<file path="config.mk">
export PLATFORM = asap7
export DESIGN_NAME = alu_issuer
export DESIGN_NICKNAME = d
export VERILOG_FILES = /design/src/rtl/alu_pkg.sv /design/src/rtl/alu_fifo.sv /design/src/rtl/alu_issuer.sv
export SDC_FILE = /design/constraint.sdc
export NUM_CORES = 1
export LEC_CHECK = 0
export ABC_AREA = 1
export BUFFER_PORTS_ARGS = -buffer_cell BUFx3_ASAP7_75t_R
export CORE_MARGIN = 1
export CORE_UTILIZATION = 44
export CORNER = TC
export DETAILED_ROUTE_END_ITERATION = 16
export SLEW_MARGIN = 30
export SYNTH_ARGS = -nofsm -noshare
export SYNTH_HDL_FRONTEND = slang
export SYNTH_SLANG_ARGS = --single-unit
</file>
<file path="constraint.sdc">
# times in ps, capacitances in fF
create_clock -name i_clk -period 415 [get_ports i_clk]
set_input_delay 20.75 -clock i_clk [delete_from_list [all_inputs] [get_ports i_clk]]
set_output_delay 20.75 -clock i_clk [all_outputs]
set_load 0.5 [all_outputs]
</file>
<file path="src/rtl/alu_pkg.sv">
// Shared widths and ALU opcode constants for the ALU issue path.
package alu_pkg;
  localparam int DATA_WIDTH_DEF = 32;
  localparam int INST_WIDTH_DEF = 4;

  localparam logic [3:0] ADD_S = 4'd0;
  localparam logic [3:0] SUB_S = 4'd1;
  localparam logic [3:0] MUL_S = 4'd2;
  localparam logic [3:0] MAX_S = 4'd3;
  localparam logic [3:0] MIN_S = 4'd4;
  localparam logic [3:0] ADD_U = 4'd5;
  localparam logic [3:0] SUB_U = 4'd6;
  localparam logic [3:0] MUL_U = 4'd7;
  localparam logic [3:0] MAX_U = 4'd8;
  localparam logic [3:0] MIN_U = 4'd9;
  localparam logic [3:0] AND   = 4'd10;
  localparam logic [3:0] OR    = 4'd11;
  localparam logic [3:0] XOR   = 4'd12;
  localparam logic [3:0] NOT   = 4'd13;
  localparam logic [3:0] REV   = 4'd14;
endpackage

</file>
<file path="src/rtl/alu_fifo.sv">
// Synchronous FIFO with occupancy count; DEPTH must be a power of two.
module alu_fifo #(
  parameter  int WIDTH = 8,
  parameter  int DEPTH = 4,
  localparam int AW    = $clog2(DEPTH)
) (
  input  logic             i_clk,
  input  logic             i_rst_n,
  input  logic             i_push,
  input  logic [WIDTH-1:0] i_data,
  input  logic             i_pop,
  output logic [WIDTH-1:0] o_data,
  output logic             o_full,
  output logic             o_empty,
  output logic [AW:0]      o_count
);
  logic [WIDTH-1:0] mem [DEPTH];
  logic [AW-1:0]    wr_ptr;
  logic [AW-1:0]    rd_ptr;
  logic             do_push;
  logic             do_pop;

  // A push into a full FIFO is accepted only when the head leaves the same cycle.
  assign do_pop  = i_pop && !o_empty;
  assign do_push = i_push && (!o_full || do_pop);

  always_ff @(posedge i_clk or negedge i_rst_n) begin
    if (!i_rst_n) begin
      wr_ptr  <= '0;
      rd_ptr  <= '0;
      o_count <= '0;
    end else begin
      if (do_push) wr_ptr <= wr_ptr + 1'b1;
      if (do_pop)  rd_ptr <= rd_ptr + 1'b1;
      case ({do_push, do_pop})
        2'b10:   o_count <= o_count + 1'b1;
        2'b01:   o_count <= o_count - 1'b1;
        default: o_count <= o_count;
      endcase
    end
  end

  always_ff @(posedge i_clk) begin
    if (do_push) mem[wr_ptr] <= i_data;
  end

  assign o_data  = mem[rd_ptr];
  assign o_full  = (o_count == (AW+1)'(DEPTH));
  assign o_empty = (o_count == '0);
endmodule

</file>
<file path="src/rtl/alu_issuer.sv">
// Queues ALU commands, issues them one per cycle to a 1-cycle ALU and
// buffers the results in order, reserving response space before issuing.
module alu_issuer
  import alu_pkg::*;
#(
  parameter int DATA_WIDTH = DATA_WIDTH_DEF,
  parameter int INST_WIDTH = INST_WIDTH_DEF,
  parameter int CMD_DEPTH  = 4,
  parameter int RSP_DEPTH  = 4
) (
  input  logic                  i_clk,
  input  logic                  i_rst_n,
  input  logic                  i_cmd_valid,
  output logic                  o_cmd_ready,
  input  logic [DATA_WIDTH-1:0] i_cmd_a,
  input  logic [DATA_WIDTH-1:0] i_cmd_b,
  input  logic [INST_WIDTH-1:0] i_cmd_inst,
  output logic                  o_alu_valid,
  output logic [DATA_WIDTH-1:0] o_alu_a,
  output logic [DATA_WIDTH-1:0] o_alu_b,
  output logic [INST_WIDTH-1:0] o_alu_inst,
  input  logic [DATA_WIDTH-1:0] i_alu_data,
  input  logic                  i_alu_overflow,
  input  logic                  i_alu_valid,
  output logic                  o_rsp_valid,
  input  logic                  i_rsp_ready,
  output logic [DATA_WIDTH-1:0] o_rsp_data,
  output logic                  o_rsp_overflow,
  output logic [7:0]            o_ovf_count,
  output logic                  o_err,
  output logic                  o_busy
);
  localparam int CMD_W = 2*DATA_WIDTH + INST_WIDTH;
  localparam int RSP_W = DATA_WIDTH + 1;
  localparam int CCW   = $clog2(CMD_DEPTH);
  localparam int RCW   = $clog2(RSP_DEPTH);

  logic             cmd_full, cmd_empty;
  logic [CCW:0]     cmd_count;
  logic [CMD_W-1:0] cmd_head;
  logic             rsp_full, rsp_empty;
  logic [RCW:0]     rsp_count;
  logic [RSP_W-1:0] rsp_head;
  logic [1:0]       pending;
  logic [RCW+1:0]   rsp_occ;
  logic             issue, rsp_push, rsp_pop, cmd_push;

  // Ready comes from the registered count only; a full FIFO stays closed even on an issue cycle.
  assign o_cmd_ready = !cmd_full;
  assign cmd_push    = i_cmd_valid && o_cmd_ready;

  alu_fifo #(.WIDTH(CMD_W), .DEPTH(CMD_DEPTH)) u_cmd_fifo (
    .i_clk   (i_clk),
    .i_rst_n (i_rst_n),
    .i_push  (cmd_push),
    .i_data  ({i_cmd_a, i_cmd_b, i_cmd_inst}),
    .i_pop   (issue),
    .o_data  (cmd_head),
    .o_full  (cmd_full),
    .o_empty (cmd_empty),
    .o_count (cmd_count)
  );

  // Every in-flight op owns a response slot, so results can never be dropped.
  assign rsp_occ  = {1'b0, rsp_count} + {{RCW{1'b0}}, pending};
  assign issue    = !cmd_empty && !rsp_full && (rsp_occ < (RCW+2)'(RSP_DEPTH));
  assign rsp_push = i_alu_valid && (pending != 2'd0);
  assign rsp_pop  = !rsp_empty && i_rsp_ready;

  alu_fifo #(.WIDTH(RSP_W), .DEPTH(RSP_DEPTH)) u_rsp_fifo (
    .i_clk   (i_clk),
    .i_rst_n (i_rst_n),
    .i_push  (rsp_push),
    .i_data  ({i_alu_data, i_alu_overflow}),
    .i_pop   (rsp_pop),
    .o_data  (rsp_head),
    .o_full  (rsp_full),
    .o_empty (rsp_empty),
    .o_count (rsp_count)
  );

  assign o_rsp_valid    = !rsp_empty;
  assign o_rsp_data     = rsp_empty ? '0 : rsp_head[RSP_W-1:1];
  assign o_rsp_overflow = !rsp_empty && rsp_head[0];
  assign o_busy         = (cmd_count != '0) || (pending != 2'd0) || (rsp_count != '0);

  always_ff @(posedge i_clk or negedge i_rst_n) begin
    if (!i_rst_n) begin
      o_alu_valid <= 1'b0;
      o_alu_a     <= '0;
      o_alu_b     <= '0;
      o_alu_inst  <= '0;
      pending     <= 2'd0;
      o_ovf_count <= 8'd0;
      o_err       <= 1'b0;
    end else begin
      o_alu_valid <= issue;
      if (issue) {o_alu_a, o_alu_b, o_alu_inst} <= cmd_head;
      case ({issue, rsp_push})
        2'b10:   pending <= pending + 2'd1;
        2'b01:   pending <= pending - 2'd1;
        default: pending <= pending;
      endcase
      if (i_alu_valid && (pending == 2'd0)) o_err <= 1'b1;
      if (rsp_push && i_alu_overflow && (o_ovf_count != 8'hFF))
        o_ovf_count <= o_ovf_count + 8'd1;
    end
  end
endmodule

</file>
<file path="asap7_excerpts/config.mk">
# Excerpt of asap7/config.mk
# A value set with ?= is a default, which the design's own settings replace.
export DONT_USE_CELLS          = *x1p*_ASAP7* *xp*_ASAP7*
export DONT_USE_CELLS          += SDF* ICG*
export PLACE_DENSITY ?= 0.60
export MIN_ROUTING_LAYER       ?= M2
export MIN_CLK_ROUTING_LAYER   ?= M4
export MAX_ROUTING_LAYER       ?= M7
</file>
<file path="asap7_excerpts/tech.lef">
# Excerpt of asap7/lef/asap7_tech_1x_201209.lef
LAYER M1
  TYPE ROUTING ;
  DIRECTION VERTICAL ;
  PITCH 0.036 ;
  WIDTH 0.018 ;
END M1
LAYER M2
  TYPE ROUTING ;
  DIRECTION HORIZONTAL ;
  WIDTH 0.018 ;
  PITCH 0.045 0.036 ;
END M2
LAYER M3
  TYPE ROUTING ;
  DIRECTION VERTICAL ;
  PITCH 0.036 ;
  WIDTH 0.018 ;
END M3
LAYER M4
  TYPE ROUTING ;
  DIRECTION HORIZONTAL ;
  PITCH 0.048 ;
  WIDTH 0.024 ;
END M4
LAYER M5
  TYPE ROUTING ;
  DIRECTION VERTICAL ;
  PITCH 0.048 ;
  WIDTH 0.024 ;
END M5
LAYER M6
  TYPE ROUTING ;
  DIRECTION HORIZONTAL ;
  PITCH 0.064 ;
  WIDTH 0.032 ;
END M6
LAYER M7
  TYPE ROUTING ;
  DIRECTION VERTICAL ;
  PITCH 0.064 ;
  WIDTH 0.032 ;
  TYPE ROUTING ;
  DIRECTION VERTICAL ;
END M7
# Excerpt of asap7/lef/asap7sc7p5t_28_R_1x_220121a.lef
SITE asap7sc7p5t
  CLASS CORE ;
  SIZE 0.054 BY 0.270 ;
END asap7sc7p5t
</file>
<file path="asap7_excerpts/setRC.tcl">
# Excerpt of asap7/setRC.tcl
# Resistance in kohm and capacitance in fF, per um of wire. Final timing uses extracted values instead.
set_layer_rc -layer M2 -resistance 4.62311E-02 -capacitance 1.84542E-01
set_layer_rc -layer M3 -resistance 3.63251E-02 -capacitance 1.53955E-01
set_layer_rc -layer M4 -resistance 2.03083E-02 -capacitance 1.89434E-01
set_layer_rc -layer M5 -resistance 1.93005E-02 -capacitance 1.71593E-01
set_layer_rc -layer M6 -resistance 1.18619E-02 -capacitance 1.76146E-01
set_layer_rc -layer M7 -resistance 1.25311E-02 -capacitance 1.47030E-01
set_wire_rc -signal -resistance 3.23151E-02 -capacitance 1.73323E-01
set_wire_rc -clock -resistance 5.13971E-02 -capacitance 1.44549E-01
</file>
<file path="asap7_excerpts/cells.lib">
/* Excerpt of the cell library that the flow read, with its values unchanged. Cells: for some kinds
   of gate, the type with the most total area after synthesis (run 1). It also covers part of the
   worst setup path after synthesis (run 1). Delay tables are given for some arcs of that path.
   Units and nominal conditions, the same in each file, are given once. Everything else is left out.
   */
/* asap7/lib/NLDM/asap7sc7p5t_AO_RVT_TT_nldm_211120.lib.gz */
library (asap7sc7p5t_AO_RVT_TT_nldm_211120) {
  delay_model : table_lookup;
  capacitive_load_unit (1,ff);
  leakage_power_unit : "1pW";
  time_unit : "1ps";
  voltage_unit : "1V";
  input_threshold_pct_fall : 50;
  input_threshold_pct_rise : 50;
  nom_temperature : 25;
  nom_voltage : 0.7;
  output_threshold_pct_fall : 50;
  output_threshold_pct_rise : 50;
  slew_lower_threshold_pct_fall : 10;
  slew_lower_threshold_pct_rise : 10;
  slew_upper_threshold_pct_fall : 90;
  slew_upper_threshold_pct_rise : 90;
  operating_conditions (PVT_0P7V_25C) {
    process : 1;
    temperature : 25;
    voltage : 0.7;
  }
  cell (AO21x1_ASAP7_75t_R) {
    area : 0.08748;
    leakage_power () {
      value : 121.333;
    }
    pin (Y) {
      direction : output;
      function : "(A1 * A2) + (B)";
    }
    pin (A1) {
      direction : input;
      capacitance : 0.556025;
    }
    pin (A2) {
      direction : input;
      capacitance : 0.57002;
    }
    pin (B) {
      direction : input;
      capacitance : 0.570737;
    }
  }
}
/* asap7/lib/NLDM/asap7sc7p5t_INVBUF_RVT_TT_nldm_220122.lib.gz */
library (asap7sc7p5t_INVBUF_RVT_TT_nldm_211120) {
  lu_table_template (delay_template_7x7_x1) {
    variable_1 : input_net_transition;
    variable_2 : total_output_net_capacitance;
  }
  cell (BUFx3_ASAP7_75t_R) {
    area : 0.08748;
    pin (Y) {
      direction : output;
      function : "A";
      timing () {
        related_pin : "A";
        timing_sense : positive_unate;
        timing_type : combinational;
        cell_fall (delay_template_7x7_x1) {
          index_1 ("5, 10, 20, 40, 80, 160, 320");
          index_2 ("1.44, 2.88, 5.76, 11.52, 23.04, 46.08, 92.16");
          values ( \
            "16.6395, 18.8667, 22.6254, 29.2754, 41.9648, 67.0208, 116.975", \
            "18.3329, 20.5664, 24.3236, 30.9962, 43.6936, 68.7655, 118.733", \
            "22.0225, 24.2364, 27.9728, 34.4761, 47.1618, 72.2073, 122.171", \
            "28.2286, 30.5576, 34.4179, 41.1153, 53.6814, 78.6843, 128.637", \
            "36.802, 39.3076, 43.3931, 50.3196, 63.009, 88.0221, 137.98", \
            "48.5232, 51.374, 55.7983, 62.9923, 75.8811, 100.929, 150.946", \
            "64.3952, 67.6884, 72.6856, 80.5673, 93.6845, 118.575, 168.232" \
          );
        }
      }
    }
    pin (A) {
      direction : input;
      capacitance : 0.62959;
    }
  }
}
/* asap7/lib/NLDM/asap7sc7p5t_OA_RVT_TT_nldm_211120.lib.gz */
library (asap7sc7p5t_OA_RVT_TT_nldm_211120) {
  cell (OA21x2_ASAP7_75t_R) {
    area : 0.10206;
    leakage_power () {
      value : 177.822;
    }
    pin (Y) {
      direction : output;
      function : "(A1 * B) + (A2 * B)";
    }
    pin (A1) {
      direction : input;
      capacitance : 0.554684;
    }
    pin (A2) {
      direction : input;
      capacitance : 0.584891;
    }
    pin (B) {
      direction : input;
      capacitance : 0.572654;
    }
  }
}
/* asap7/lib/NLDM/asap7sc7p5t_SEQ_RVT_TT_nldm_220123.lib */
library (asap7sc7p5t_SEQ_RVT_TT_nldm_220123) {
  cell (DFFHQNx1_ASAP7_75t_R) {
    area : 0.2916;
    leakage_power () {
      value : 229.737;
    }
    pin (QN) {
      direction : output;
      function : "IQN";
    }
    pin (CLK) {
      direction : input;
      capacitance : 0.474736;
    }
    pin (D) {
      direction : input;
      capacitance : 0.558822;
    }
    ff (IQN,IQNN) {
      clocked_on : "CLK";
      next_state : "!D";
    }
  }
}
/* asap7/lib/NLDM/asap7sc7p5t_SIMPLE_RVT_TT_nldm_211120.lib.gz */
library (asap7sc7p5t_SIMPLE_RVT_TT_nldm_211120) {
  lu_table_template (delay_template_7x7_x1) {
    variable_1 : input_net_transition;
    variable_2 : total_output_net_capacitance;
  }
  cell (NAND2x1_ASAP7_75t_R) {
    area : 0.08748;
    leakage_power () {
      value : 91.2355;
    }
    pin (Y) {
      direction : output;
      function : "(!A) + (!B)";
      timing () {
        related_pin : "B";
        timing_sense : negative_unate;
        timing_type : combinational;
        cell_rise (delay_template_7x7_x1) {
          index_1 ("5, 10, 20, 40, 80, 160, 320");
          index_2 ("0.72, 1.44, 2.88, 5.76, 11.52, 23.04, 46.08");
          values ( \
            "8.419, 11.4826, 17.3441, 28.825, 51.5979, 97.0323, 187.847", \
            "10.162, 13.1686, 19.0423, 30.5922, 53.3917, 98.8044, 189.635", \
            "13.3084, 16.7799, 22.6515, 34.1504, 57.0868, 102.469, 193.251", \
            "17.7759, 22.5123, 29.8862, 41.8162, 64.6018, 110.272, 200.694", \
            "24.1527, 30.6965, 40.686, 55.8825, 79.3889, 124.63, 215.237", \
            "33.4962, 42.2914, 56.0224, 77.1194, 108.249, 155.287, 246.146", \
            "47.5216, 58.9688, 78.0247, 106.629, 149.89, 212.137, 307.112" \
          );
        }
      }
    }
    pin (A) {
      direction : input;
      capacitance : 0.990183;
    }
    pin (B) {
      direction : input;
      capacitance : 0.990331;
    }
  }
  cell (NOR2x1_ASAP7_75t_R) {
    area : 0.08748;
    leakage_power () {
      value : 82.0628;
    }
    pin (Y) {
      direction : output;
      function : "(!A * !B)";
    }
    pin (A) {
      direction : input;
      capacitance : 1.00136;
    }
    pin (B) {
      direction : input;
      capacitance : 1.01718;
    }
  }
}
</file>
Cells and area after synthesis (run 1), for the excerpt's cell types:

Cells by type
* DFFHQNx1: number 404, total area 117.806 sq um
* AO21x1: number 545, total area 47.677 sq um
* NAND2x1: number 276, total area 24.144 sq um
* NOR2x1: number 271, total area 23.707 sq um
* OA21x2: number 226, total area 23.066 sq um
* BUFx3: number 40, total area 3.499 sq um
* types not in the excerpt (23): number 687, total area 84.710 sq um
* total: number 2449, total area 324.609 sq um

Slew, load and delay along the worst setup path after synthesis (run 1):

OpenSTA, ideal clock, no wires.

* kind: register to register
* launch clock arrival: 0.0 ps

Arc by arc
* DFFASRHQNx1: timing arc CLK->QN, transitions rise->fall, slew at the input 0.0 ps, load capacitance 5.11 fF, cell delay 75.9 ps, output arrival 75.9 ps
* INVx3: timing arc A->Y, transitions fall->rise, slew at the input 52.3 ps, load capacitance 3.72 fF, cell delay 20.9 ps, output arrival 96.8 ps
* OAI21x1: timing arc A1->Y, transitions rise->fall, slew at the input 23.9 ps, load capacitance 5.59 fF, cell delay 26.3 ps, output arrival 123.1 ps
* AOI21x1: timing arc B->Y, transitions fall->rise, slew at the input 40.1 ps, load capacitance 7.98 fF, cell delay 50.1 ps, output arrival 173.2 ps
* NAND2x1: timing arc B->Y, transitions rise->fall, slew at the input 77.0 ps, load capacitance 1.70 fF, cell delay 22.6 ps, output arrival 195.7 ps
* BUFx3: timing arc A->Y, transitions fall->fall, slew at the input 27.8 ps, load capacitance 9.03 fF, cell delay 34.2 ps, output arrival 229.9 ps
* BUFx6f: timing arc A->Y, transitions fall->fall, slew at the input 24.9 ps, load capacitance 9.90 fF, cell delay 27.7 ps, output arrival 257.6 ps
* NAND2x1: timing arc B->Y, transitions fall->rise, slew at the input 16.2 ps, load capacitance 0.57 fF, cell delay 11.4 ps, output arrival 269.1 ps
* OA21x2: timing arc B->Y, transitions rise->rise, slew at the input 16.0 ps, load capacitance 0.56 fF, cell delay 22.1 ps, output arrival 291.2 ps

* data arrival time: 291.2 ps
* data required time: 397.5 ps
* path slack: 106.4 ps

==> reports/summary.json, run 1 <==
{
  "synth_compound_gate_area_share": {"value": 0.278},
  "crit_path_max_fanout": {"value": 23},
  "global_route.overflow_total": {"value": 0},
  "die_h": {"value": 29.2, "unit": "um"},
  "clock_latency_of_the_later_clocked_register_in_the_worst_skew_pair": {"value": 103, "unit": "ps"},
  "timing.final.crit_share": {"value": 0.937},
  "crit_path_cell_trace": {"value": "NAND2x2, OAI21x1, INVx2, AND3x1, BUFx6f, NOR2x1, AO21x1, BUFx2"},
  "most-common-layout-cells": {"value": "AO21x1, BUFx2, DFFHQNx1"},
  "post_route_cells_drive_above_1_share": {"value": 0.352},
  "cell_class_contributing_the_biggest_share_of_worst_path_delay": {"value": "simple AND/OR/NAND/NOR gates"},
  "drt.antenna.violating_nets": {"value": 0},
  "root_buffer": {"value": "BUFx8"},
  "synth_simple_gate_area_share": {"value": 0.166},
  "postSynthCellCount": {"value": 2449},
  "rsz_0062_raised_after_global_routing": {"value": "false"},
  "final_net_count": {"value": 3287},
  "reg2reg_from": {"value": "u_cmd_fifo.o_count[0]$_DFFE_PN0P_"},
  "ir_drop_worst_case_vdd": {"value": 9860, "unit": "uV"},
  "critical_path_startpoint_category": {"value": "flop"},
  "post-route-min-period": {"value": 389, "unit": "ps"},
  "routed-via-count": {"value": 23100},
  "crit_type": {"value": "flop to flop"},
  "slew-limit-headroom": {"value": 0.427},
  "layout.core_utilization": {"value": 0.543},
  "clock_power_share": {"value": 0.133},
  "hpwl": {"value": 4220, "unit": "um"},
  "yosysUniqueCellTypes": {"value": 29},
  "dieArea": {"value": 850, "unit": "um^2"},
  "p_comb_frac": {"value": 0.488},
  "maxCapViolations": {"value": 0},
  "die_w": {"value": 29.2, "unit": "um"},
  "routed_wirelength": {"value": 6930, "unit": "um"},
  "synth_area": {"value": 325, "unit": "um^2"},
  "arrival": {"value": 479, "unit": "ps"},
  "largest_net_degree_at_the_start_of_global_routing": {"value": 162},
  "fin_worst_hold_slack": {"value": 5.48, "unit": "ps"},
  "synth_seq_cells": {"value": 498},
  "critical_path.n_buffers_inverters": {"value": 3},
  "crit_path_end_kind": {"value": "flop"},
  "status": {"value": "finished clean"},
  "areaGrowthSynthToFinish": {"value": 22.3, "unit": "%"},
  "path_clk_slew": {"value": 17, "unit": "ps"},
  "hold_viol_final": {"value": 0},
  "finalWeightedCongestion": {"value": 0.554},
  "dr_wl_m3": {"value": 3490, "unit": "um"},
  "fp-row-count": {"value": 100},
  "power_report.internal_total": {"value": 0.00547, "unit": "W"},
  "synth-seq-area-share": {"value": 0.473},
  "power-per-cell-area": {"value": 21100, "unit": "nW/um^2"},
  "timing.hold.worst.class": {"value": "input pin to flop"},
  "buffer_ports.inserted": {"value": 219},
  "postSynthAreaPerCell": {"value": 0.133, "unit": "um^2"},
  "grt.total_usage": {"value": 0.0966},
  "crit_required": {"value": 505, "unit": "ps"},
  "route.layer.m2.wl": {"value": 2850, "unit": "um"},
  "skew": {"value": 12.4, "unit": "ps"},
  "power.share.sequential": {"value": 0.379},
  "dr.first_iter.drc_count": {"value": 382},
  "num_io_pins": {"value": 220},
  "routed_via_density": {"value": 6.68},
  "cp_slowest_stage_delay": {"value": 84, "unit": "ps"},
  "wl_m4": {"value": 416, "unit": "um"},
  "worstSetupStartpoint": {"value": "u_cmd_fifo.o_count[0]$_DFFE_PN0P_"},
  "synthAdderAreaFrac": {"value": 0},
  "coreArea": {"value": 732, "unit": "um^2"},
  "cts_htree_levels": {"value": 1},
  "final_max_slew_viol_count": {"value": 0},
  "antenna-diode-count": {"value": 0},
  "setup_violations": {"value": 0},
  "total_leakage_power": {"value": 319, "unit": "nW"},
  "grt_first_pass_wirelength": {"value": 11100, "unit": "um"},
  "synth.yosys.warnings": {"value": 1},
  "highest_delay_cell_along_the_critical_path": {"value": "AND3x1"},
  "dr.pass1.iters": {"value": 3},
  "clock_tree_from_tritoncts": {"value": "done"},
  "vias_in_the_first_global_route": {"value": 22400},
  "tritoncts.num_buffers": {"value": 28},
  "combinational_family_with_the_most_area_after_synthesis": {"value": "compound AO/OA/AOI/OAI gates"},
  "drcViolationCount": {"value": 0},
  "postCtsSetupRepairBufs": {"value": 0},
  "placement.cell_area": {"value": 347, "unit": "um^2"},
  "cts.sink_count": {"value": 498},
  "initial_standard_cell_utilization_of_the_core": {"value": 0.444},
  "swShare": {"value": 0.348},
  "ctsHoldBuffers": {"value": 515},
  "mostFrequentLayoutCell": {"value": "AO21x1"},
  "worst_pin_slew": {"value": 183, "unit": "ps"},
  "wire_per_inst": {"value": 2.01, "unit": "um"},
  "clock_tree.buffer_depth": {"value": 3},
  "fmax": {"value": 2570, "unit": "MHz"},
  "layout.cell_area.non_filler": {"value": 397, "unit": "um^2"},
  "synthesized_area_fraction_occupied_by_xor_and_xnor_cells": {"value": 0.00840},
  "hold_start": {"value": "i_cmd_b[21]"},
  "p_sw": {"value": 0.00292, "unit": "W"},
  "finalSetupTns": {"value": 0, "unit": "ps"}
}
per-layer routing:
metal / global-route usage / vias up / share of wire
M7: 0 / - / 0
M6: 0 / 0 / 0
M5: 0.0157 / 0 / 0.025
M4: 0.0151 / 155 / 0.060
M3: 0.210 / 896 / 0.50
M2: 0.227 / 12700 / 0.41
M1: - / 9295 / -
power by group through the flow:
stage	clock network (W)	registers, W	logic, W
final	0.00112	0.00318	0.00409
after floorplan	0	0.00316	0.00327
after detailed placement	0	0.00323	0.00385
after global routing	0.00117	0.00322	0.00432
after CTS	0.00113	0.00318	0.00411
after global placement	0	0.00322	0.00382
state kept, by name, indices dropped and copies added, names as in the netlist:
| signal | count |
|---|---|
| o_alu_a | 32 |
| o_err | 1 |
| o_alu_b | 32 |
| u_cmd_fifo.o_count | 3 |
| u_rsp_fifo.mem | 132 |
| u_rsp_fifo.wr_ptr | 2 |
| u_cmd_fifo.mem | 272 |
| u_cmd_fifo.wr_ptr | 2 |
| o_alu_inst | 4 |
| u_rsp_fifo.rd_ptr | 2 |
| u_rsp_fifo.o_count | 3 |
| pending | 2 |
| u_cmd_fifo.rd_ptr | 2 |
| o_ovf_count | 8 |
| o_alu_valid | 1 |
final timing paths:
kind | endpoint | slack (ps) | cells past startpoint
max | u_cmd_fifo.mem[0][51]$_DFFE_PP_ | 26 | 8
min | u_cmd_fifo.mem[2][25]$_DFFE_PP_ | 5 | 5
max reg2reg | u_cmd_fifo.mem[0][51]$_DFFE_PP_ | 26 | 8
min reg2reg | o_ovf_count[7]$_DFFE_PN0P_ | 56 | 1
max in group asynchronous | o_alu_b[2]$_DFFE_PN0P_ | 350 | 6
min in group asynchronous | o_alu_b[16]$_DFFE_PN0P_ | 10 | 6
kinds of logic after synthesis:
group           after synthesis
xor+xnor                     17
simple gates                602
other cells                   1
flops                       498
buf+inv                     395
compound gates              936
per-stage QoR:
stage                     instances  worst slack, ps  total power (W)
after floorplan                2542              106          0.00643
after global placement         2885             60.0          0.00704
after detailed placement       2885             52.3          0.00708
after CTS                      3452             29.3          0.00842
after global routing           3454             14.2          0.00871
final                          3454             26.3          0.00839
worst min-delay path, delay by kind of cell:
| kind | cells | cell delay, ps |
|---|---|---|
| AOI/OAI and AO/OA | 1 | 24 |
| buffers and inverters | 4 | 73 |
synthesized netlist by cell type (all sizes together):
library cell,instances,area share
AO21,545,0.15
XNOR2,2,0.00099
NOR2,272,0.073
DFFASRHQN,94,0.11
OAI22,1,0.00045
AOI21,45,0.016
NAND2,287,0.079
AND4,1,0.00031
AND2,32,0.0090
BUF,173,0.045
OAI21,115,0.041
XOR2,15,0.0074
TIEHI,1,0.00013
OR4,1,0.00031
INV,222,0.030
OA21,226,0.071
AND3,5,0.0013
NAND3,4,0.0020
AOI22,4,0.0018
DFFHQN,404,0.36
area by class of cell:
class	count	area [um^2]
repair buffers	782	63.2
multi-input cells	1555	147
well taps	251	7.32
flip-flops and latches	498	153
tie cells	94	4.11
fillers	3861	335
inverters	222	9.86
clock inverters	5	0.408
clock buffers	47	12.1
Power figures use the tool's default switching activity.
==> run 2: changes to the inputs <==
==> constraint.sdc (replaced) <==
# times in ps, capacitances in fF
create_clock -name i_clk -period 485 [get_ports i_clk]
set_input_delay 24.25 -clock i_clk [delete_from_list [all_inputs] [get_ports i_clk]]
set_output_delay 24.25 -clock i_clk [all_outputs]
set_load 0.5 [all_outputs]
==> reports/summary.json, run 2 (synthesized netlist as in run 1, its figures left out) <==
{
  "status": {"value": "finished clean"},
  "worstReg2RegEnd": {"value": "u_cmd_fifo.mem[0][17]$_DFFE_PP_"},
  "crit_type": {"value": "flop to flop"},
  "place_ws": {"value": 106, "unit": "ps"},
  "power-per-cell-area": {"value": 18100, "unit": "nW/um^2"},
  "cts.sink_count": {"value": 498},
  "cts_htree_levels": {"value": 1},
  "route.layer.m2.wl": {"value": 2860, "unit": "um"},
  "post-route-worst-setup-slack": {"value": 67.4, "unit": "ps"},
  "dr.first_iter.drc_count": {"value": 378},
  "wl_m4": {"value": 429, "unit": "um"},
  "hold_start": {"value": "i_rsp_ready"},
  "die_w": {"value": 29.2, "unit": "um"},
  "total_leakage_power": {"value": 317, "unit": "nW"},
  "wire_per_inst": {"value": 2.01, "unit": "um"},
  "antenna-diode-count": {"value": 0},
  "cell_class_contributing_the_biggest_share_of_worst_path_delay": {"value": "simple AND/OR/NAND/NOR gates"},
  "grt.total_usage": {"value": 0.0963},
  "vias_in_the_first_global_route": {"value": 22400},
  "dieArea": {"value": 850, "unit": "um^2"},
  "arrival": {"value": 508, "unit": "ps"},
  "post_route_cells_drive_above_1_share": {"value": 0.350},
  "buffer_ports.inserted": {"value": 219},
  "postCtsSetupRepairBufs": {"value": 0},
  "crit_required": {"value": 575, "unit": "ps"},
  "timing.critical_path.depth": {"value": 8},
  "finalSetupTns": {"value": 0, "unit": "ps"},
  "rsz_0062_raised_after_global_routing": {"value": "false"},
  "highest_delay_cell_along_the_critical_path": {"value": "DFFASRHQNx1"},
  "clock_tree.buffer_depth": {"value": 3},
  "tritoncts.num_buffers": {"value": 28},
  "initial_standard_cell_utilization_of_the_core": {"value": 0.444},
  "power.total": {"value": 0.00716, "unit": "W"},
  "drt.antenna.violating_nets": {"value": 0},
  "routed_via_density": {"value": 6.70},
  "most-common-layout-cells": {"value": "AO21x1, BUFx2, DFFHQNx1"},
  "critical_path.n_buffers_inverters": {"value": 3},
  "top_layer_used": {"value": "M5"},
  "crit_path_end_kind": {"value": "flop"},
  "reg_top3": {"value": "u_cmd_fifo.mem (272), u_rsp_fifo.mem (132)"},
  "setup_violations": {"value": 0},
  "dr_wl_m3": {"value": 3460, "unit": "um"},
  "finalWeightedCongestion": {"value": 0.547},
  "final_max_slew_viol_count": {"value": 0},
  "maxCapViolations": {"value": 0},
  "die_h": {"value": 29.2, "unit": "um"},
  "num_io_pins": {"value": 220},
  "routed_wirelength": {"value": 6920, "unit": "um"},
  "layout.cell_area.non_filler": {"value": 396, "unit": "um^2"},
  "largest_register": {"value": "u_cmd_fifo.mem"},
  "ir_drop_worst_case_vdd": {"value": 8060, "unit": "uV"},
  "skew": {"value": 11.7, "unit": "ps"},
  "worst_pin_slew": {"value": 241, "unit": "ps"},
  "rrSetupSlack": {"value": 67, "unit": "ps"},
  "crit_path_cell_trace": {"value": "NAND2x2, OAI21x1, INVx2, AND3x1, BUFx10, NOR2x1, AO21x1, BUFx2"},
  "largest_net_degree_at_the_start_of_global_routing": {"value": 162},
  "whs_path_depth": {"value": 6},
  "fmax": {"value": 2390, "unit": "MHz"},
  "timing.final.crit_share": {"value": 0.861},
  "layout.core_utilization": {"value": 0.542},
  "areaGrowthSynthToFinish": {"value": 22.1, "unit": "%"},
  "min_delay_worst_endpoint": {"value": "u_rsp_fifo.o_count[1]$_DFFE_PN0P_"},
  "hold_viol_final": {"value": 0},
  "worst_r2r_path_depth": {"value": 8},
  "critical_path_startpoint_category": {"value": "flop"},
  "post-route-min-period": {"value": 418, "unit": "ps"},
  "cp_slowest_stage_delay": {"value": 83, "unit": "ps"},
  "root_buffer": {"value": "BUFx8"},
  "crit_path_max_fanout": {"value": 116},
  "hpwl": {"value": 4120, "unit": "um"},
  "drcViolationCount": {"value": 0},
  "global_route.overflow_total": {"value": 0},
  "path_clk_slew": {"value": 17, "unit": "ps"},
  "timing.hold.worst.class": {"value": "input pin to flop"},
  "routed-via-count": {"value": 23100},
  "placement.cell_area": {"value": 345, "unit": "um^2"},
  "clock_latency_of_the_later_clocked_register_in_the_worst_skew_pair": {"value": 101, "unit": "ps"},
  "dr.pass1.iters": {"value": 4},
  "fp-row-count": {"value": 100},
  "coreArea": {"value": 732, "unit": "um^2"},
  "number_of_flip_flops_under_the_largest_register_name": {"value": 272},
  "final_net_count": {"value": 3279},
  "mostFrequentLayoutCell": {"value": "AO21x1"},
  "reg2reg_from": {"value": "u_cmd_fifo.o_count[0]$_DFFE_PN0P_"},
  "slew-limit-headroom": {"value": 0.248},
  "grt_first_pass_wirelength": {"value": 11100, "unit": "um"},
  "clock_tree_from_tritoncts": {"value": "done"}
}
[run 2: cell types whose count changed in the layout (fill, tap and decap cells not counted), sizes merged]
cell	delta
CKINVDC	+1
BUF	-13
INV	+4
[run 2: layer usage]
metal	vias up	GRT usage
M2	12800	0.229
M5	0	0.0166
M1	9279	-
M4	160	0.0144
M7	-	0
M3	871	0.207
M6	0	0
[run 2: where the power goes]
part | total [W] | internal (W) | switching (W)
logic | 0.00353 | 0.00189 | 0.00164
clock network | 0.000915 | 0.000480 | 0.000434
registers | 0.00272 | 0.00229 | 0.000429
[run 2: worst register-to-register path, stage by stage, from the launching register on]
cell and delay [ps]:
DFFASRHQNx1 83, NAND2x2 32, OAI21x1 39, INVx2 28, AND3x1 36, BUFx10 41, NOR2x1 102, AO21x1 28
BUFx2 21
[run 2: worst max-delay path by stage]
stage,startpoint,to,slack [ps]
6_report,u_cmd_fifo.o_count[0]$_DFFE_PN0P_,u_cmd_fifo.mem[0][17]$_DFFE_PP_,67
5_1_grt,u_rsp_fifo.o_count[1]$_DFFE_PN0P_,o_rsp_data[3],46
4_1_cts,u_rsp_fifo.o_count[1]$_DFFE_PN0P_,o_rsp_data[3],63
3_5_place_dp,u_cmd_fifo.o_count[1]$_DFFE_PN0P_,u_cmd_fifo.mem[1][20]$_DFFE_PP_,106
3_3_place_gp,u_cmd_fifo.o_count[1]$_DFFE_PN0P_,u_cmd_fifo.mem[1][59]$_DFFE_PP_,112
2_1_floorplan,pending[1]$_DFFE_PN0P_,u_rsp_fifo.mem[2][15]$_DFFE_PP_,176
[run 2: final cells by class]
cell class / count / area (um^2)
clock buffer: 42 / 11.0
clock inverter: 10 / 1.04
inverter: 222 / 9.86
timing repair buffer: 774 / 63.1
fill: 3908 / 335
sequential: 498 / 153
multi-input combinational: 1555 / 147
tap: 251 / 7.32
tie: 94 / 4.11
[run 2: repair_timing]
item	4_1_cts	5_1_grt
endpoints found under the setup margin	0	0
endpoints found under the hold margin	472	8
hold buffers	511	4
[run 2: per-stage QoR]
step                cells  hold slack, ps
detailed placement   2875            50.3
global route         3446            2.04
finish               3446            5.66
CTS                  3438           0.110
global placement     2875            49.8
floorplan            2542            3.09
==> run 3: changes to the inputs <==
--- a/config.mk
+++ b/config.mk
@@ -8,7 +8,7 @@
 export ABC_AREA = 1
 export BUFFER_PORTS_ARGS = -buffer_cell BUFx3_ASAP7_75t_R
 export CORE_MARGIN = 1
-export CORE_UTILIZATION = 44
+export CORE_UTILIZATION = 40
 export CORNER = TC
 export DETAILED_ROUTE_END_ITERATION = 16
 export SLEW_MARGIN = 30
==> reports/summary.json, run 3 (synthesized netlist as in run 1, its figures left out) <==
{
  "finalSetupTns": {"value": 0, "unit": "ps"},
  "antenna-diode-count": {"value": 0},
  "skew": {"value": 10.6, "unit": "ps"},
  "areaGrowthSynthToFinish": {"value": 23.1, "unit": "%"},
  "number_of_flip_flops_under_the_largest_register_name": {"value": 272},
  "arrival": {"value": 387, "unit": "ps"},
  "rsz_0062_raised_after_global_routing": {"value": "false"},
  "crit_type": {"value": "flop to output pin"},
  "clock_latency_of_the_later_clocked_register_in_the_worst_skew_pair": {"value": 103, "unit": "ps"},
  "finalWeightedCongestion": {"value": 0.531},
  "timing.final.crit_share": {"value": 0.848},
  "cts.sink_count": {"value": 498},
  "root_buffer": {"value": "BUFx8"},
  "rrSetupSlack": {"value": 93, "unit": "ps"},
  "grt.total_usage": {"value": 0.0904},
  "fp-row-count": {"value": 105},
  "grt_first_pass_wirelength": {"value": 11200, "unit": "um"},
  "timing.hold.worst.class": {"value": "input pin to flop"},
  "placement.cell_area": {"value": 347, "unit": "um^2"},
  "dr.first_iter.drc_count": {"value": 431},
  "fmax": {"value": 2430, "unit": "MHz"},
  "ir_drop_worst_case_vdd": {"value": 7160, "unit": "uV"},
  "buffer_ports.inserted": {"value": 219},
  "whs_path_depth": {"value": 5},
  "num_io_pins": {"value": 220},
  "initial_standard_cell_utilization_of_the_core": {"value": 0.402},
  "cts_resized": {"value": 0},
  "maxCapViolations": {"value": 0},
  "routed-via-count": {"value": 23100},
  "drcViolationCount": {"value": 0},
  "largest_net_degree_at_the_start_of_global_routing": {"value": 137},
  "wire_per_inst": {"value": 2.03, "unit": "um"},
  "final_max_slew_viol_count": {"value": 0},
  "die_h": {"value": 30.5, "unit": "um"},
  "crit_path_cell_trace": {"value": "AND3x1, BUFx6f, AOI21x1, BUFx3"},
  "critical_path.n_buffers_inverters": {"value": 2},
  "crit_path_max_fanout": {"value": 27},
  "post-route-min-period": {"value": 411, "unit": "ps"},
  "drt.antenna.violating_nets": {"value": 0},
  "setup_violations": {"value": 0},
  "vias_in_the_first_global_route": {"value": 22300},
  "mostFrequentLayoutCell": {"value": "AO21x1"},
  "most-common-layout-cells": {"value": "AO21x1, BUFx2, DFFHQNx1"},
  "coreArea": {"value": 807, "unit": "um^2"},
  "post_route_cells_drive_above_1_share": {"value": 0.353},
  "routed_via_density": {"value": 6.67},
  "crit_path_end_kind": {"value": "output pin"},
  "placed_cells_incl_taps": {"value": 2890},
  "worst_pin_slew": {"value": 190, "unit": "ps"},
  "status": {"value": "finished clean"},
  "gr-max-usage-layer": {"value": "M2"},
  "largest_register": {"value": "u_cmd_fifo.mem"},
  "ff_latch_area": {"value": 153, "unit": "um^2"},
  "final_net_count": {"value": 3290},
  "gr_m2_demand_resource": {"value": 0.212},
  "slew-limit-headroom": {"value": 0.406},
  "grt_use_m4": {"value": 0.0162},
  "worst_r2r_path_depth": {"value": 8},
  "ctsHoldBuffers": {"value": 522},
  "postCtsSetupRepairBufs": {"value": 0},
  "layout.cells.non_filler": {"value": 3470},
  "multi_input_area": {"value": 147, "unit": "um^2"},
  "dr.pass1.iters": {"value": 4},
  "highest_delay_cell_along_the_critical_path": {"value": "DFFASRHQNx1"},
  "power.total": {"value": 0.00724, "unit": "W"},
  "total_leakage_power": {"value": 321, "unit": "nW"},
  "hold_viol_final": {"value": 0},
  "dieArea": {"value": 929, "unit": "um^2"},
  "cell_class_contributing_the_biggest_share_of_worst_path_delay": {"value": "flip-flops"},
  "reg_top3": {"value": "u_cmd_fifo.mem (272), u_rsp_fifo.mem (132)"},
  "min_delay_worst_endpoint": {"value": "u_cmd_fifo.mem[0][30]$_DFFE_PP_"},
  "critical_path_startpoint_category": {"value": "flop"},
  "power-per-cell-area": {"value": 18100, "unit": "nW/um^2"},
  "layout.cell_area.non_filler": {"value": 400, "unit": "um^2"},
  "clock_tree.buffer_depth": {"value": 3},
  "tritoncts.num_buffers": {"value": 29},
  "routed_wirelength": {"value": 7050, "unit": "um"},
  "hold_start": {"value": "i_cmd_b[26]"},
  "hpwl": {"value": 4300, "unit": "um"},
  "path_clk_slew": {"value": 17, "unit": "ps"},
  "reg2reg_from": {"value": "u_cmd_fifo.o_count[0]$_DFFE_PN0P_"},
  "global_route.overflow_total": {"value": 0},
  "cts_htree_levels": {"value": 1},
  "crit_required": {"value": 461, "unit": "ps"},
  "cp_slowest_stage_delay": {"value": 88, "unit": "ps"},
  "die_w": {"value": 30.5, "unit": "um"},
  "worstReg2RegEnd": {"value": "u_cmd_fifo.mem[2][20]$_DFFE_PP_"},
  "globalRoutem3Util": {"value": 0.194},
  "final.fill_count": {"value": 4104},
  "clock_tree_from_tritoncts": {"value": "done"}
}
[run 3: how the worst max path moves through the flow]
| stage | start | end | cells after the start |
|---|---|---|---|
| finish | u_rsp_fifo.o_count[1]$_DFFE_PN0P_ | o_rsp_data[7] | 4 |
| global route | u_rsp_fifo.o_count[1]$_DFFE_PN0P_ | o_rsp_data[14] | 4 |
| CTS | u_rsp_fifo.o_count[1]$_DFFE_PN0P_ | o_rsp_data[14] | 4 |
| detailed placement | pending[1]$_DFFE_PN0P_ | u_rsp_fifo.mem[1][6]$_DFFE_PP_ | 8 |
| global placement | pending[1]$_DFFE_PN0P_ | u_rsp_fifo.mem[1][8]$_DFFE_PP_ | 8 |
| floorplan | pending[1]$_DFFE_PN0P_ | u_rsp_fifo.mem[2][15]$_DFFE_PP_ | 8 |
[run 3: layer usage]
| layer | vias up | wire [um] |
|---|---|---|
| M5 | 0 | 170 |
| M4 | 160 | 494 |
| M2 | 12700 | 2870 |
| M3 | 988 | 3510 |
| M1 | 9302 | - |
| M6 | 0 | 0 |
| M7 | - | 0 |
[run 3: per-stage QoR]
| stage | hold WS (ps) | util | setup WS [ps] |
|---|---|---|---|
| after global placement | 43.8 | 0.428 | 117 |
| after global routing | 0.0819 | 0.495 | 57.4 |
| after CTS | 0.184 | 0.494 | 69.9 |
| final | 4.63 | 0.495 | 73.6 |
| after floorplan | 3.09 | - | 176 |
| after detailed placement | 49.3 | 0.430 | 108 |
[run 3: area by class of cell]
type	instances	area share
Sequential cell	498	0.384
Multi-Input combinational cell	1555	0.367
Timing Repair Buffer	784	0.162
Clock buffer	45	0.0286
Inverter	222	0.0247
Tap cell	263	0.0192
Tie cell	94	0.0103
Clock inverter	9	0.00405
[run 3: power breakdown]
group          internal, W  leakage, nW  switching (W)
Sequential         0.00229          108       0.000429
Clock             0.000501         18.8       0.000447
Combinational      0.00192          193        0.00165
[run 3: worst register-to-register path, stage by stage (launching register included)]
cell and delay (ps):
DFFASRHQNx1 83, NAND2x2 32, OAI21x1 38, INVx2 25, AND3x1 74, BUFx6f 51
NOR2x1 36, AO21x1 24, BUFx2 19
